$ cat src/rtl/amp_pkg.sv
// Shared constants, types and arithmetic helpers for the multichannel gain stage.
package amp_pkg;

    // Width of the saturation event counter exposed on sat_count.
    localparam int unsigned SAT_CNT_W = 16;

    // Working width for the rounding/clamping helpers. It must hold a full
    // DATA_WIDTH x (COEF_WIDTH+1) signed product.
    localparam int unsigned MATH_W = 64;

    typedef logic signed [MATH_W-1:0] wide_t;

    // Result of a saturating clamp: the clamped value plus a flag that is set
    // when clamping actually changed the value.
    typedef struct packed {
        logic  sat;
        wide_t value;
    } clamp_t;

    // Unity gain for a coefficient with 'frac' fractional bits.
    function automatic logic [31:0] unity_gain(input int unsigned frac);
        return 32'd1 << frac;
    endfunction

    // Round half up, then drop 'frac' fractional bits (arithmetic shift).
    function automatic wide_t round_shift(input wide_t x, input int unsigned frac);
        wide_t half;
        half = 64'sd1 <<< (frac - 1);
        return (x + half) >>> frac;
    endfunction

    // Clamp a signed value into the two's-complement range of 'width' bits.
    function automatic clamp_t sat_clamp(input wide_t x, input int unsigned width);
        wide_t  hi;
        wide_t  lo;
        clamp_t r;
        hi      = (64'sd1 <<< (width - 1)) - 64'sd1;
        lo      = -(64'sd1 <<< (width - 1));
        r.sat   = 1'b0;
        r.value = x;
        if (x > hi) begin
            r.value = hi;
            r.sat   = 1'b1;
        end else if (x < lo) begin
            r.value = lo;
            r.sat   = 1'b1;
        end
        return r;
    endfunction

endpackage

$ cat src/rtl/axis_gain_stage_gain_ramp.sv
// Click-free gain ramp: owns the applied gain and walks it toward the
// effective target by at most RAMP_STEP per frame, never overshooting.
module gain_ramp
    import amp_pkg::*;
#(
    parameter int unsigned COEF_WIDTH = 18,
    parameter int unsigned COEF_FRAC  = 16,
    parameter int unsigned RAMP_STEP  = 4096
) (
    input  logic                  clk,
    input  logic                  rst_n,
    input  logic [COEF_WIDTH-1:0] target_i,
    input  logic                  ena_sync_i,
    input  logic                  frame_tick_i,
    output logic [COEF_WIDTH-1:0] cur_gain_o
);

    localparam logic [31:0]           UNITY_W = unity_gain(COEF_FRAC);
    localparam logic [COEF_WIDTH-1:0] UNITY   = UNITY_W[COEF_WIDTH-1:0];
    localparam logic [31:0]           STEP_W  = RAMP_STEP;

    logic [COEF_WIDTH-1:0] cur_gain_q;
    logic [COEF_WIDTH-1:0] cur_gain_d;
    logic [COEF_WIDTH-1:0] eff_target;
    logic [COEF_WIDTH-1:0] diff;
    logic [COEF_WIDTH-1:0] step;

    // Next gain: step toward the target (dry when disabled) on each frame tick.
    always_comb begin
        // NOTE: every signal assigned here gets a default first, so no path
        // leaves one unassigned and no latch is inferred.
        eff_target = ena_sync_i ? target_i : UNITY;
        cur_gain_d = cur_gain_q;
        if (eff_target > cur_gain_q) begin
            diff = eff_target - cur_gain_q;
        end else begin
            diff = cur_gain_q - eff_target;
        end
        step = (32'(diff) > STEP_W) ? STEP_W[COEF_WIDTH-1:0] : diff;
        if (frame_tick_i) begin
            if (eff_target > cur_gain_q) begin
                cur_gain_d = cur_gain_q + step;
            end else begin
                cur_gain_d = cur_gain_q - step;
            end
        end
    end

    // Applied gain register; restarts from unity on reset.
    always_ff @(posedge clk or negedge rst_n) begin
        // NOTE: sequential state is written with non-blocking assignments so
        // every register samples pre-edge values regardless of block order.
        if (!rst_n) begin
            cur_gain_q <= UNITY;
        end else begin
            cur_gain_q <= cur_gain_d;
        end
    end

    assign cur_gain_o = cur_gain_q;

endmodule

$ cat src/rtl/axis_gain_stage.sv
// Multichannel runtime-gain AXI-Stream amplifier: 3-stage pipeline
// (register, multiply, round/saturate) with global stall, frame tracking
// and a per-frame gain ramp.
module axis_gain_stage
    import amp_pkg::*;
#(
    parameter int unsigned DATA_WIDTH = 24,
    parameter int unsigned NUM_CH     = 2,
    parameter int unsigned COEF_WIDTH = 18,
    parameter int unsigned COEF_FRAC  = 16,
    parameter int unsigned RAMP_STEP  = 4096
) (
    input  logic                  clk,
    input  logic                  rst_n,
    input  logic                  ena,
    input  logic [COEF_WIDTH-1:0] gain_coef,
    input  logic [DATA_WIDTH-1:0] s_axis_data,
    input  logic                  s_axis_valid,
    output logic                  s_axis_ready,
    input  logic                  s_axis_last,
    output logic [DATA_WIDTH-1:0] m_axis_data,
    output logic                  m_axis_valid,
    input  logic                  m_axis_ready,
    output logic                  m_axis_last,
    output logic [SAT_CNT_W-1:0]  sat_count,
    output logic                  frame_err
);

    localparam int unsigned     PROD_W  = DATA_WIDTH + COEF_WIDTH + 1;
    localparam int unsigned     CH_W    = (NUM_CH > 1) ? $clog2(NUM_CH) : 1;
    localparam logic [CH_W-1:0] LAST_CH = CH_W'(NUM_CH - 1);

    // Enable synchroniser and post-reset ready gate.
    logic ena_meta_q;
    logic ena_sync_q;
    logic ready_en_q;

    // Handshake and frame bookkeeping.
    logic            ce;
    logic            accept;
    logic            frame_tick;
    logic [CH_W-1:0] ch_q;
    logic [CH_W-1:0] ch_d;
    logic            frame_err_q;
    logic            frame_err_d;

    logic [COEF_WIDTH-1:0] cur_gain;

    // Pipeline stages.
    logic                     v1_q;
    logic                     l1_q;
    logic [DATA_WIDTH-1:0]    d1_q;
    logic [COEF_WIDTH-1:0]    g1_q;
    logic                     v2_q;
    logic                     l2_q;
    logic signed [PROD_W-1:0] prod2_q;
    logic signed [PROD_W-1:0] prod2_d;
    logic                     v3_q;
    logic                     l3_q;
    logic [DATA_WIDTH-1:0]    data3_q;
    logic [DATA_WIDTH-1:0]    data3_d;
    logic                     sat3_d;
    logic [SAT_CNT_W-1:0]     sat_cnt_q;

    wide_t  prod_ext;
    wide_t  rounded;
    clamp_t clamped;
    logic   unused_hi;

    // The whole pipeline advances together whenever the output slot is free
    // or being drained; the input may only be accepted when it advances.
    assign ce         = m_axis_ready | ~v3_q;
    assign s_axis_ready = ce & ready_en_q;
    assign accept     = s_axis_valid & s_axis_ready;
    assign frame_tick = accept & s_axis_last;

    // Two-flop synchroniser for the asynchronous enable switch, plus the
    // one-cycle ready gate after reset release.
    always_ff @(posedge clk or negedge rst_n) begin
        if (!rst_n) begin
            ena_meta_q <= 1'b0;
            ena_sync_q <= 1'b0;
            ready_en_q <= 1'b0;
        end else begin
            ena_meta_q <= ena;
            ena_sync_q <= ena_meta_q;
            ready_en_q <= 1'b1;
        end
    end

    gain_ramp #(
        .COEF_WIDTH (COEF_WIDTH),
        .COEF_FRAC  (COEF_FRAC),
        .RAMP_STEP  (RAMP_STEP)
    ) u_ramp (
        .clk          (clk),
        .rst_n        (rst_n),
        .target_i     (gain_coef),
        .ena_sync_i   (ena_sync_q),
        .frame_tick_i (frame_tick),
        .cur_gain_o   (cur_gain)
    );

    // Channel counter and misalignment detection; a missing last holds the
    // counter at the final channel until the next last resyncs it to zero.
    always_comb begin
        ch_d        = ch_q;
        frame_err_d = frame_err_q;
        if (accept) begin
            if (s_axis_last != (ch_q == LAST_CH)) begin
                frame_err_d = 1'b1;
            end
            if (s_axis_last) begin
                ch_d = '0;
            end else if (ch_q != LAST_CH) begin
                ch_d = ch_q + CH_W'(1);
            end
        end
    end

    // Frame tracking state; the error flag is sticky until reset.
    always_ff @(posedge clk or negedge rst_n) begin
        if (!rst_n) begin
            ch_q        <= '0;
            frame_err_q <= 1'b0;
        end else begin
            ch_q        <= ch_d;
            frame_err_q <= frame_err_d;
        end
    end

    // Signed sample times zero-extended (always positive) coefficient.
    assign prod2_d = PROD_W'($signed(d1_q)) * PROD_W'($signed({1'b0, g1_q}));

    // Round half up, drop the fractional bits and clamp to the sample range.
    always_comb begin
        prod_ext = wide_t'(prod2_q);
        rounded  = round_shift(prod_ext, COEF_FRAC);
        clamped  = sat_clamp(rounded, DATA_WIDTH);
        data3_d  = clamped.value[DATA_WIDTH-1:0];
        sat3_d   = clamped.sat;
    end

    // Upper bits of the clamped value are sign copies and carry no information.
    assign unused_hi = ^clamped.value[MATH_W-1:DATA_WIDTH];

    // Pipeline registers; every stage holds while the output is stalled.
    always_ff @(posedge clk or negedge rst_n) begin
        if (!rst_n) begin
            v1_q    <= 1'b0;
            l1_q    <= 1'b0;
            d1_q    <= '0;
            g1_q    <= '0;
            v2_q    <= 1'b0;
            l2_q    <= 1'b0;
            prod2_q <= '0;
            v3_q    <= 1'b0;
            l3_q    <= 1'b0;
            data3_q <= '0;
        end else if (ce) begin
            v1_q    <= accept;
            l1_q    <= s_axis_last;
            d1_q    <= s_axis_data;
            g1_q    <= cur_gain;
            v2_q    <= v1_q;
            l2_q    <= l1_q;
            prod2_q <= prod2_d;
            v3_q    <= v2_q;
            l3_q    <= l2_q;
            data3_q <= data3_d;
        end
    end

    // Saturation counter: counts clamped samples entering the output stage
    // and sticks at its maximum.
    always_ff @(posedge clk or negedge rst_n) begin
        if (!rst_n) begin
            sat_cnt_q <= '0;
        end else if (ce && v2_q && sat3_d && (sat_cnt_q != '1)) begin
            sat_cnt_q <= sat_cnt_q + SAT_CNT_W'(1);
        end
    end

    assign m_axis_data  = data3_q;
    assign m_axis_valid = v3_q;
    assign m_axis_last  = l3_q;
    assign sat_count    = sat_cnt_q;
    assign frame_err    = frame_err_q;

endmodule

$ cat config.mk
export PLATFORM = ihp-sg13g2
export DESIGN_NAME = axis_gain_stage
export DESIGN_NICKNAME = d
export VERILOG_FILES = /design/src/rtl/amp_pkg.sv /design/src/rtl/axis_gain_stage_gain_ramp.sv /design/src/rtl/axis_gain_stage.sv
export SDC_FILE = /design/constraint.sdc
export NUM_CORES = 2
export LEC_CHECK = 0
export BUFFER_PORTS_ARGS = -buffer_cell sg13g2_buf_1
export CAP_MARGIN = 40
export CORE_ASPECT_RATIO = 0.7
export CORE_UTILIZATION = 50
export CTS_BUF_LIST = sg13g2_buf_2 sg13g2_buf_4 sg13g2_buf_8
export DETAILED_ROUTE_END_ITERATION = 6
export PLACE_DENSITY = 0.69
export SLEW_MARGIN = 20
export SYNTH_ARGS = -nofsm -noshare
export SYNTH_HDL_FRONTEND = slang
export SYNTH_SLANG_ARGS = --single-unit
$ cat constraint.sdc
create_clock -name clk -period 3.9 [get_ports clk]
set_clock_uncertainty 0.05 [all_clocks]
set_input_delay 0.39 -clock clk [delete_from_list [all_inputs] [get_ports clk]]
set_output_delay 0.39 -clock clk [all_outputs]
set_load 0.02 [all_outputs]
$ cat ihp-sg13g2_excerpts/config.mk
# Excerpt of ihp-sg13g2/config.mk
# A value set with ?= is a default, which the design's own settings replace.
export DONT_USE_CELLS += \
sg13g2_lgcp_1 \
sg13g2_sighold \
sg13g2_slgcp_1 \
sg13g2_dfrbp_2
export IO_PLACER_V ?= Metal2
export IO_PLACER_H ?= Metal3
export CORE_MARGIN ?= 17.5
export PLACE_DENSITY ?= 0.65
export MIN_ROUTING_LAYER    ?= Metal2
export MAX_ROUTING_LAYER    ?= Metal5
$ cat ihp-sg13g2_excerpts/tech.lef
# Excerpt of ihp-sg13g2/lef/sg13g2_tech.lef
LAYER Metal1
  TYPE ROUTING ;
  DIRECTION HORIZONTAL ;
  PITCH 0.42 ;
  WIDTH 0.16 ;
END Metal1
LAYER Metal2
  TYPE ROUTING ;
  DIRECTION VERTICAL ;
  PITCH 0.48 ;
  WIDTH 0.20 ;
END Metal2
LAYER Metal3
  TYPE ROUTING ;
  DIRECTION HORIZONTAL ;
  PITCH 0.42 ;
  WIDTH 0.20 ;
END Metal3
LAYER Metal4
  TYPE ROUTING ;
  DIRECTION VERTICAL ;
  PITCH 0.48 ;
  WIDTH 0.20 ;
END Metal4
LAYER Metal5
  TYPE ROUTING ;
  DIRECTION HORIZONTAL ;
  PITCH 0.42 ;
  WIDTH 0.20 ;
END Metal5
# Excerpt of ihp-sg13g2/lef/sg13g2_stdcell.lef
SITE CoreSite
  CLASS CORE ;
  SIZE 0.48 BY 3.78 ;
END CoreSite
$ cat ihp-sg13g2_excerpts/setRC.tcl
# Excerpt of ihp-sg13g2/setRC.tcl
# Resistance in kohm and capacitance in pF, per um of wire. Final timing uses extracted values instead.
set_layer_rc -layer Metal2 -resistance 2.53519E-03 -capacitance 1.69121E-04
set_layer_rc -layer Metal3 -resistance 1.54329E-03 -capacitance 1.82832E-04
set_layer_rc -layer Metal4 -resistance 6.31424E-04 -capacitance 1.66454E-04
set_layer_rc -layer Metal5 -resistance 6.84051E-04 -capacitance 8.57431E-05
set_wire_rc -signal -resistance 2.07259E-03 -capacitance 1.73072E-04
set_wire_rc -clock -resistance 2.48603E-03 -capacitance 1.44812E-04
$ cat ihp-sg13g2_excerpts/cells.lib
/* Parts of the Liberty data used for synthesis and timing (excerpt, values as in the source).
   Cells: for some kinds of gate, the type with the most instances after synthesis. Some cells of
   the worst setup path after synthesis are included. Some of that path's arcs have their delay
   table, with only the index points near the path's slews and loads. Of an arc's conditions, only
   those that set its delay on the path are kept. Further tables are examples, with their first few
   index points only. Everything else is left out. */
/* ihp-sg13g2/lib/sg13g2_stdcell_typ_1p20V_25C.lib */
library (sg13g2_stdcell_typ_1p20V_25C) {
  delay_model : table_lookup;
  capacitive_load_unit (1,pf);
  leakage_power_unit : "1pW";
  time_unit : "1ns";
  voltage_unit : "1V";
  input_threshold_pct_fall : 50;
  input_threshold_pct_rise : 50;
  nom_temperature : 25;
  nom_voltage : 1.2;
  output_threshold_pct_fall : 50;
  output_threshold_pct_rise : 50;
  slew_lower_threshold_pct_fall : 20;
  slew_lower_threshold_pct_rise : 20;
  slew_upper_threshold_pct_fall : 80;
  slew_upper_threshold_pct_rise : 80;
  operating_conditions (sg13g2_stdcell_typ_1p20V_25C) {
    process : 1;
    temperature : 25;
    voltage : 1.2;
  }
  power_lut_template (POWER_7x7ds1) {
    variable_1 : input_transition_time;
    variable_2 : total_output_net_capacitance;
  }
  lu_table_template (TIMING_DELAY_7x7ds1) {
    variable_1 : input_net_transition;
    variable_2 : total_output_net_capacitance;
  }
  cell (sg13g2_a21oi_1) {
    area : 9.072;
    pin (Y) {
      direction : "output";
      function : "!((A1*A2)+B1)";
      timing () {
        related_pin : "A1";
        timing_sense : negative_unate;
        timing_type : combinational;
        cell_fall (TIMING_DELAY_7x7ds1) {
          index_1 ("0.0966, 0.174");
          index_2 ("0.001, 0.0234");
          values ( \
            "0.0686326, 0.176287", \
            "0.0868663, 0.213236" \
          );
        }
      }
    }
    pin (A1) {
      direction : "input";
      capacitance : 0.00301392;
    }
    pin (A2) {
      direction : "input";
      capacitance : 0.00304949;
    }
    pin (B1) {
      direction : "input";
      capacitance : 0.00287829;
    }
  }
  cell (sg13g2_buf_8) {
    area : 23.5872;
    pin (X) {
      direction : "output";
      function : "A";
      timing () {
        related_pin : "A";
        timing_sense : positive_unate;
        timing_type : combinational;
        cell_rise (TIMING_DELAY_7x7ds1) {
          index_1 ("0.0186, 0.0966");
          index_2 ("0.001, 0.1872");
          values ( \
            "0.0558704, 0.128711", \
            "0.0936785, 0.167695" \
          );
        }
      }
    }
    pin (A) {
      direction : "input";
      capacitance : 0.00856578;
    }
  }
  cell (sg13g2_dfrbpq_1) {
    area : 48.9888;
    pin (Q) {
      direction : "output";
      function : "IQ";
      timing () {
        related_pin : "CLK";
        timing_sense : non_unate;
        timing_type : rising_edge;
        cell_rise (TIMING_DELAY_7x7ds1) {
          index_1 ("0.0186, 0.0966, 0.174");
          index_2 ("0.001, 0.0234, 0.039");
          values ( \
            "0.156312, 0.221556, 0.264872", \
            "0.193883, 0.259702, 0.303134", \
            "0.219552, 0.28525, 0.328671" \
          );
        }
      }
    }
    pin (CLK) {
      direction : "input";
      capacitance : 0.00276968;
    }
    pin (D) {
      direction : "input";
      capacitance : 0.00141962;
    }
    pin (RESET_B) {
      direction : "input";
      capacitance : 0.00508666;
    }
    ff (IQ,IQN) {
      clear : "RESET_B'";
      clocked_on : "CLK";
      next_state : "D";
    }
  }
  cell (sg13g2_nand2_1) {
    area : 7.2576;
    cell_leakage_power : 81.2456;
    pin (Y) {
      direction : "output";
      function : "!(A*B)";
      internal_power () {
        related_pin : "B";
        rise_power (POWER_7x7ds1) {
          index_1 ("0.0186, 0.0966, 0.174");
          index_2 ("0.001, 0.0234");
          values ( \
            "0.00191815, 0.00206323", \
            "0.00176814, 0.00192937", \
            "0.00188254, 0.00186873" \
          );
        }
      }
    }
    pin (A) {
      direction : "input";
      capacitance : 0.00288593;
    }
    pin (B) {
      direction : "input";
      capacitance : 0.00297812;
    }
  }
  cell (sg13g2_nor2_1) {
    area : 7.2576;
    cell_leakage_power : 82.9235;
    pin (Y) {
      direction : "output";
      function : "!(A+B)";
    }
    pin (A) {
      direction : "input";
      capacitance : 0.00304068;
    }
    pin (B) {
      direction : "input";
      capacitance : 0.00291906;
    }
  }
  cell (sg13g2_nor3_2) {
    area : 16.3296;
    pin (Y) {
      direction : "output";
      function : "!(A+B+C)";
      timing () {
        related_pin : "A";
        timing_sense : negative_unate;
        timing_type : combinational;
        cell_rise (TIMING_DELAY_7x7ds1) {
          index_1 ("0.0186, 0.0966");
          index_2 ("0.001, 0.0468, 0.078");
          values ( \
            "0.0698204, 0.274513, 0.411829", \
            "0.0948904, 0.301871, 0.439684" \
          );
        }
      }
    }
    pin (A) {
      direction : "input";
      capacitance : 0.00575969;
    }
    pin (B) {
      direction : "input";
      capacitance : 0.0057518;
    }
    pin (C) {
      direction : "input";
      capacitance : 0.00557185;
    }
  }
  cell (sg13g2_o21ai_1) {
    area : 9.072;
    cell_leakage_power : 126.64;
    pin (Y) {
      direction : "output";
      function : "!((A1+A2)*B1)";
      timing () {
        related_pin : "A1";
        timing_sense : negative_unate;
        timing_type : combinational;
        cell_rise (TIMING_DELAY_7x7ds1) {
          index_1 ("0.0186, 0.0966");
          index_2 ("0.001, 0.0234");
          values ( \
            "0.0668415, 0.223627", \
            "0.0953483, 0.256032" \
          );
        }
      }
    }
    pin (A1) {
      direction : "input";
      capacitance : 0.00337155;
    }
    pin (A2) {
      direction : "input";
      capacitance : 0.0033406;
    }
    pin (B1) {
      direction : "input";
      capacitance : 0.00320963;
    }
  }
  cell (sg13g2_xnor2_1) {
    area : 14.5152;
    cell_leakage_power : 194.767;
    pin (Y) {
      direction : "output";
      function : "!(A^B)";
      timing () {
        related_pin : "B";
        timing_sense : positive_unate;
        timing_type : combinational;
        when : "A";
        cell_rise (TIMING_DELAY_7x7ds1) {
          index_1 ("0.0186, 0.0966, 0.174, 0.3294");
          index_2 ("0.001, 0.0234");
          values ( \
            "0.0680719, 0.134896", \
            "0.100331, 0.168662", \
            "0.121679, 0.190904", \
            "0.151833, 0.223555" \
          );
        }
      }
      timing () {
        related_pin : "B";
        timing_sense : non_unate;
        timing_type : combinational;
        cell_rise (TIMING_DELAY_7x7ds1) {
          index_1 ("0.0186, 0.0966, 0.174");
          index_2 ("0.001, 0.0234");
          values ( \
            "0.04714, 0.18021", \
            "0.0754391, 0.216223", \
            "0.0931871, 0.250497" \
          );
        }
      }
      internal_power () {
        related_pin : "B";
        rise_power (POWER_7x7ds1) {
          index_1 ("0.0186, 0.0966");
          index_2 ("0.001, 0.0234, 0.039");
          values ( \
            "0.00795466, 0.0079216, 0.00774113", \
            "0.00761747, 0.00777512, 0.00773681" \
          );
        }
      }
    }
    pin (A) {
      direction : "input";
      capacitance : 0.00562179;
    }
    pin (B) {
      direction : "input";
      capacitance : 0.00508831;
    }
  }
}
# ---- Word level (Yosys, flattened, before mapping)
# Index checks and enable logic that the tools add are counted.
dict set report totals {
  regBits 154
  inputBits 48
  out_inout_bits 44
}
dict set report op_classes {
  n_mux 8
  n_eq_ne 2
  multipliers 1
  n_lt_le_gt_ge 4
  bitwise_logic 5
  add_sub_neg 7
  n_reduce_logical 4
}
# operator n
set op_table {}
lappend op_table {{$mux 65} 2}
lappend op_table {{$mux 18} 4}
lappend op_table {{$sub 18x18->18} 3}
lappend op_table {{$add 43x17->44 const B} 1}
lappend op_table {{$mul 24x19->43} 1}
lappend op_table {{$gt 28x24->1 const B} 1}
lappend op_table {{$lt 28x24->1 const B} 1}
lappend op_table {{$add 18x18->18} 1}
lappend op_table {{$gt 18x13->1 const B} 1}
lappend op_table {{$gt 18x18->1} 1}
lappend op_table {{$add 16x1->16 const B} 1}
lappend op_table {{$ne 16x16->1 const B} 1}
lappend op_table {{$and 1x1->1} 3}
lappend op_table {{$logic_and 1x1->1} 3}
lappend op_table {{$mux 1} 2}
lappend op_table {{$reduce_and 2->1} 1}
lappend op_table {{$add 1x1->1 const B} 1}
lappend op_table {{$ne 1x1->1} 1}
lappend op_table {{$not 1->1} 1}
lappend op_table {{$or 1x1->1} 1}

# ---- Depth between registers and ports, before layout
dict set report depth {
  word_depth 7
  ltp_mapped 37
}

# ---- By module
# From an unflattened synthesis, not the netlist that was laid out.
dict set report hier_totals {
  cells_unflattened 4837
  area_unflattened_um2 54775.2
}
# mod cells_per_inst area_per_inst_um2 instances seq_area_each_um2
set by_module_without_submodules {}
lappend by_module_without_submodules {axis_gain_stage 4097 46656.4 1 5878.7}
lappend by_module_without_submodules {gain_ramp 740 8118.8 1 881.8}

# ---- Worst setup path after synthesis
# Ideal clock, no wire load.
dict set report synth_path {
  path_kind {register -> register}
  start {register d1_q[5]}
  end {register prod2_q[41]}
  arrival_ps 3909
  setup_ps 122
  slack_ps -182
  path_stages_with_launch 34
  n_path_buf 6
  period_less_slack_ps 4082
  cell_sequence {dfrbpq_1 > buf_16 > buf_16 > buf_8 > a22oi_1 > o21ai_1 > xor2_1 > xnor2_1 > a22oi_1 > a221oi_1 > xor2_1 > buf_1 > and4_1 > a22oi_1 > mux2_1 > a221oi_1 > or2_1 > a221oi_1 > o21ai_1 > a22oi_1 > buf_4 > a221oi_1 > buf_2 > a21oi_2 > o21ai_1 > a21oi_1 > o21ai_1 > a21oi_2 > nor3_2 > a21o_2 > nand4_1 > a221oi_1 > xnor2_1 > o21ai_1}
}
dict set report synth_between {
  elab_chain_len 1
}
# element line_no
set synth_lines {}
lappend synth_lines {{from (decl)} axis_gain_stage.sv:52} ;# logic [DATA_WIDTH-1:0] d1_q;
lappend synth_lines {{from (signal assigned)} axis_gain_stage.sv:163} ;# d1_q <= s_axis_data;
lappend synth_lines {{$mul 24x19->43} axis_gain_stage.sv:133} ;# assign prod2_d = PROD_W'($signed(d1_q)) * PROD_W'($signed({1'b0, g1_q}));
lappend synth_lines {{to (signal assigned)} axis_gain_stage.sv:167} ;# prod2_q <= prod2_d;
lappend synth_lines {{to (decl)} axis_gain_stage.sv:56} ;# logic signed [PROD_W-1:0] prod2_q;
# No other way between the ends.
# A chain may end at the register's enable or synchronous reset.

# ---- Worst setup path after layout
dict set report layout_path {
  start {register d1_q[3]}
  end {register prod2_q[41]}
}
# The elaborated chain is that of the path after synthesis.

# ---- Use of the excerpt's cells after synthesis
# lib_cell n total_area_um2
set synth_cells_by_type {}
lappend synth_cells_by_type {nand2_1 810 5878.7}
lappend synth_cells_by_type {xnor2_1 678 9841.3}
lappend synth_cells_by_type {o21ai_1 585 5307.1}
lappend synth_cells_by_type {nor2_1 345 2503.9}
lappend synth_cells_by_type {a21oi_1 339 3075.4}
lappend synth_cells_by_type {dfrbpq_1 139 6809.4}
lappend synth_cells_by_type {buf_8 61 1438.8}
lappend synth_cells_by_type {nor3_2 1 16.3}
lappend synth_cells_by_type {{types not in the excerpt (29)} 2007 21050.5}
lappend synth_cells_by_type {{all cells} 4965 55921.5}

# ---- Worst setup path after synthesis, arc by arc
# Ideal clock, no wire load.
dict set report synth_launch {
  path_kind {register -> register}
  launch_clk_at_ns 0.0000
}
# lib_cell arc edges in_slew_ns fanout output_load_pF cell_delay_ns out_arrival_ns
set synth_path_arcs {}
lappend synth_path_arcs {dfrbpq_1 {CLK -> Q} {rise -> rise} 0.0000 1 0.0173 0.1948 0.1948}
lappend synth_path_arcs {buf_16 {A -> X} {rise -> rise} 0.0798 9 0.0421 0.0938 0.2886}
lappend synth_path_arcs {buf_16 {A -> X} {rise -> rise} 0.0272 10 0.0347 0.0668 0.3554}
lappend synth_path_arcs {buf_8 {A -> X} {rise -> rise} 0.0230 10 0.0332 0.0706 0.4260}
lappend synth_path_arcs {a22oi_1 {B2 -> Y} {rise -> fall} 0.0301 1 0.0033 0.0481 0.4741}
lappend synth_path_arcs {o21ai_1 {A1 -> Y} {fall -> rise} 0.0475 3 0.0118 0.1534 0.6275}
lappend synth_path_arcs {xor2_1 {A -> X} {rise -> rise} 0.1542 1 0.0051 0.1516 0.7790}
lappend synth_path_arcs {xnor2_1 {B -> Y} {rise -> rise} 0.0808 5 0.0172 0.1702 0.9492}
lappend synth_path_arcs {a22oi_1 {B2 -> Y} {rise -> fall} 0.1772 2 0.0054 0.1009 1.0502}
lappend synth_path_arcs {a221oi_1 {A2 -> Y} {fall -> rise} 0.0876 1 0.0052 0.1832 1.2333}
lappend synth_path_arcs {xor2_1 {B -> X} {rise -> rise} 0.1352 1 0.0023 0.1243 1.3577}
lappend synth_path_arcs {buf_1 {A -> X} {rise -> rise} 0.0565 6 0.0205 0.1232 1.4809}
lappend synth_path_arcs {{(+10 left out)} n/a n/a n/a n/a n/a n/a n/a}
lappend synth_path_arcs {buf_2 {A -> X} {rise -> rise} 0.1038 3 0.0144 0.1166 2.7156}
lappend synth_path_arcs {a21oi_2 {A1 -> Y} {rise -> fall} 0.0440 2 0.0061 0.0565 2.7721}
lappend synth_path_arcs {o21ai_1 {A1 -> Y} {fall -> rise} 0.0421 3 0.0089 0.1312 2.9032}
lappend synth_path_arcs {a21oi_1 {A1 -> Y} {rise -> fall} 0.1256 1 0.0033 0.0871 2.9904}
lappend synth_path_arcs {o21ai_1 {A1 -> Y} {fall -> rise} 0.0582 2 0.0093 0.1399 3.1303}
lappend synth_path_arcs {a21oi_2 {A2 -> Y} {rise -> fall} 0.1304 2 0.0089 0.0960 3.2262}
lappend synth_path_arcs {nor3_2 {A -> Y} {fall -> rise} 0.0572 2 0.0064 0.1064 3.3327}
lappend synth_path_arcs {a21o_2 {A2 -> X} {rise -> rise} 0.0783 2 0.0058 0.1244 3.4570}
lappend synth_path_arcs {nand4_1 {A -> Y} {rise -> fall} 0.0318 2 0.0058 0.1005 3.5575}
lappend synth_path_arcs {a221oi_1 {A1 -> Y} {fall -> rise} 0.1046 1 0.0051 0.1744 3.7319}
lappend synth_path_arcs {xnor2_1 {B -> Y} {rise -> rise} 0.1335 1 0.0035 0.1183 3.8502}
lappend synth_path_arcs {o21ai_1 {A2 -> Y} {rise -> fall} 0.0780 1 0.0014 0.0590 3.9092}
dict set report synth_capture {
  arrival_ns 3.9092
  required_ns 3.7276
  slack_ns -0.1816
}

==> results.md <==
* Pins Over Slew Limit at 0
* Synth Flop Type: dfrbpq_1
* HPWL Detailed at 115000 um
* # clock sinks at 139
* Worst skew pair latency at 0.32 ns
* Layout cell share with drive strength beyond 1 at 0.0695
* Period Utilization, post-route at 1.22
* Setup Crit Path Kind: flop to flop
* DIE HEIGHT at about 310 um
* # DRC at 0
* PortBufs at 91
* Hold Worst Slack at 0.106 ns
* Antenna violations before repair at 0
* Slew @ Worst Pin at roughly 0.63 ns
* TritonRoute pass-1 iters at 5
* Setup crit end kind: flop
* Worst R2R End: prod2_q[41]$_DFFE_PN0P_
* Ant. Diodes at 0
* Commonest non-fill, non-tap cell in the layout: buf_1
* DRT Metal2 WL at 62800 um
* Buf/Inv on CP at 6
* # Taps at 0
* # hold bufs at CTS at 0
* Netlist cell types at 37
* Number of vias per cell at ~5.7
* Area growth from synthesis to layout at 21.9%
* CTS Buffer Depth at 3
* Final Wtd Congestion at 0.501
* Overflow after GRT at 0
* Fin crit period at 4.74 ns
* CP peak stage delay at 0.27 ns
* CP delay by family, top: compound AO/OA/AOI/OAI gates
* NumNets Final at 6441
* Routed Antenna Nets at 0
* Pins over their fanout limit at 1
* CTS clk-pin slew, worst paths at roughly 0.030 ns
* Core footprint at 110000 um^2
* Die ar. at roughly 140000 um^2
* Metal3 wire len at approximately 70000 um
* Post-Layout Cell Count at 6402
* DP Worst Slack at -0.903 ns
* Failing checks: max-fanout violations, negative setup slack
* Via count at 36500
* Reg2Reg Setup Slack at -0.84 ns
* Routed Wire Length at approximately 140000 um
* Drt wl/cell at 21.4 um
* Tot GR Track Use at 0.126
* # fillers at 6213
* Most frequent cells in the layout: buf_1, nand2_1, xnor2_1
* Crit path capture: prod2_q[41]$_DFFE_PN0P_
* Status: complete, but fails checks
* CP Max Fanout at 7
* Final Hold Fails at 0
* MaxCap Viol Count at 0
* Starting density of the core at 0.508
* RSZ-0062 raised after global routing: true
* Syn Inst Count at 4965
* # rows at between 70 and 80
* Arr. time, crit path at between 4 and 5 ns
* CP max stage cell: a221oi_1
* First-pass GRT wire length at ~210000 um
* CP dominant cell by count: o21ai_1
* Syn_nets at 5013
* FF+latch count, synth at 139
* Post-synthesis cell area at approximately 56000 um^2
* R2R Path Start: d1_q[3]$_DFFE_PN0P_
* Worst R2R Path Depth at 33
* Type of the worst min-delay path: input port to flop
* Rel. slew slack at 0.748
* CP Depth at 33
* Num ports at 92
* Sequential fraction of the synthesis area at 0.122
* Setup crit start kind: flop
* Fin Setup TNS at -8.26 ns
* Vias in the first global route at 35700
* Endpoints failing setup at 17
* Htree depth at 5
* Final setup margin at -0.843 ns
* WP data required at 4.05 ns
* Initial DRC Count at 1997
* Die W at about 430 um
* CTS buffer count at 49
* Root Driver: buf_8
* Fmax at 0.211 GHz
* Largest net degree at the start of global routing at 17
* Placed cell count at around 6200
* Average size of a mapped cell at 11.3 um^2
* Synth warn at 1
* CTS tree: done
* Crit. Startpoint: d1_q[3]$_DFFE_PN0P_
* Metal4 WL at 4340 um
## per-stage QoR
step           area [um^2]  utilization
3_3_place_gp         65200        0.592
2_1_floorplan        56100            -
6_report             68200        0.619
5_1_grt              68200        0.619
4_1_cts              67100        0.609
3_5_place_dp         65200        0.592
## per-layer routing
layer / up-vias / share of wire / global-route usage
Metal5: - / 0.00048 / 0
Metal4: 10 / 0.032 / 0.000649
Metal3: 881 / 0.51 / 0.237
Metal2: 16200 / 0.46 / 0.265
Metal1: 19400 / - / -
## kinds of logic (layout without fill, tap and decap cells)
| family | after synthesis | count (layout) | share of synthesized area |
|---|---|---|---|
| compound gates | 1223 | 1223 | 0.215 |
| xor+xnor | 919 | 919 | 0.239 |
| buf+inv | 670 | 2107 | 0.113 |
| flops | 139 | 139 | 0.122 |
| mux | 68 | 68 | 0.0221 |
| other cells | 1 | 1 | 0.000130 |
| simple gates | 1945 | 1945 | 0.290 |
## worst register-to-register path, delay by kind of cell, from the launching register on
kind                   cells  stage delay, ns
flip-flops                 1            0.25
multiplexers               1            0.18
AO/OA/AOI/OAI             17            2.33
XOR/XNOR                   3            0.41
AND/OR/NAND/NOR            6            0.76
buffers and inverters      6            0.63
## synth_stat cells, types with 2 or more instances
cell | instances | share of area
a21o_1 | 97 | 0.022
a21oi_1 | 339 | 0.055
a21oi_2 | 3 | 0.00078
a221oi_1 | 50 | 0.013
a22oi_1 | 148 | 0.029
and2_1 | 125 | 0.020
and3_1 | 20 | 0.0045
and4_1 | 19 | 0.0049
buf_1 | 341 | 0.044
buf_16 | 9 | 0.0073
buf_2 | 67 | 0.011
buf_4 | 39 | 0.010
buf_8 | 61 | 0.026
dfrbpq_1 | 139 | 0.12
inv_1 | 153 | 0.015
mux2_1 | 68 | 0.022
nand2_1 | 810 | 0.11
nand2_2 | 9 | 0.0018
nand2b_1 | 111 | 0.018
nand3_1 | 100 | 0.016
nand3b_1 | 16 | 0.0036
nand4_1 | 112 | 0.022
nor2_1 | 345 | 0.045
nor2_2 | 2 | 0.00039
nor2b_1 | 54 | 0.0088
nor3_1 | 65 | 0.011
nor4_1 | 15 | 0.0029
o21ai_1 | 585 | 0.095
or2_1 | 103 | 0.017
or3_1 | 31 | 0.0070
or4_1 | 6 | 0.0016
xnor2_1 | 678 | 0.18
xor2_1 | 241 | 0.063
## registers in the layout (all words and copies together) (netlist names)
signal	flops
m_axis_last	1
ch_q	1
sat_count	16
ena_meta_q	1
ena_sync_q	1
m_axis_valid	1
prod2_q	28
ready_en_q	1
m_axis_data	24
u_ramp.cur_gain_o	18
v2_q	1
g1_q	18
l2_q	1
d1_q	24
v1_q	1
l1_q	1
frame_err	1
## how the worst min path moves through the flow
stage	start	endpoint	slack, ns	depth (start not counted)
2_1_floorplan	ena_meta_q$_DFF_PN0_	ena_sync_q$_DFF_PN0_	0.13	0
3_3_place_gp	ena_meta_q$_DFF_PN0_	ena_sync_q$_DFF_PN0_	0.14	0
3_5_place_dp	ena_meta_q$_DFF_PN0_	ena_sync_q$_DFF_PN0_	0.14	0
4_1_cts	ena	ena_meta_q$_DFF_PN0_	0.07	1
5_1_grt	ena	ena_meta_q$_DFF_PN0_	0.06	1
6_report	ena	ena_meta_q$_DFF_PN0_	0.11	1
## what timing repair did
| action | CTS | global route |
|---|---|---|
| setup buffers | 60 | 75 |
| endpoints found under the setup margin | 21 | 65 |
| pin swaps | 93 | 135 |
| gates resized for setup | 52 | 97 |
## area by class of cell
cell class | count | area, um^2 | share of cell area
tie cells | 1 | 7.26 | 0.000106
multi-input cells | 4155 | 43100 | 0.632
inverters | 153 | 836 | 0.0123
repair buffers | 1894 | 16200 | 0.238
clock buffers | 49 | 1160 | 0.0170
clock inverters | 11 | 59.9 | 0.000878
flip-flops and latches | 139 | 6840 | 0.100
Power is left out: the tool's default activity adds up to more than one toggle a clock period on the data nets, which glitch-free logic cannot reach.
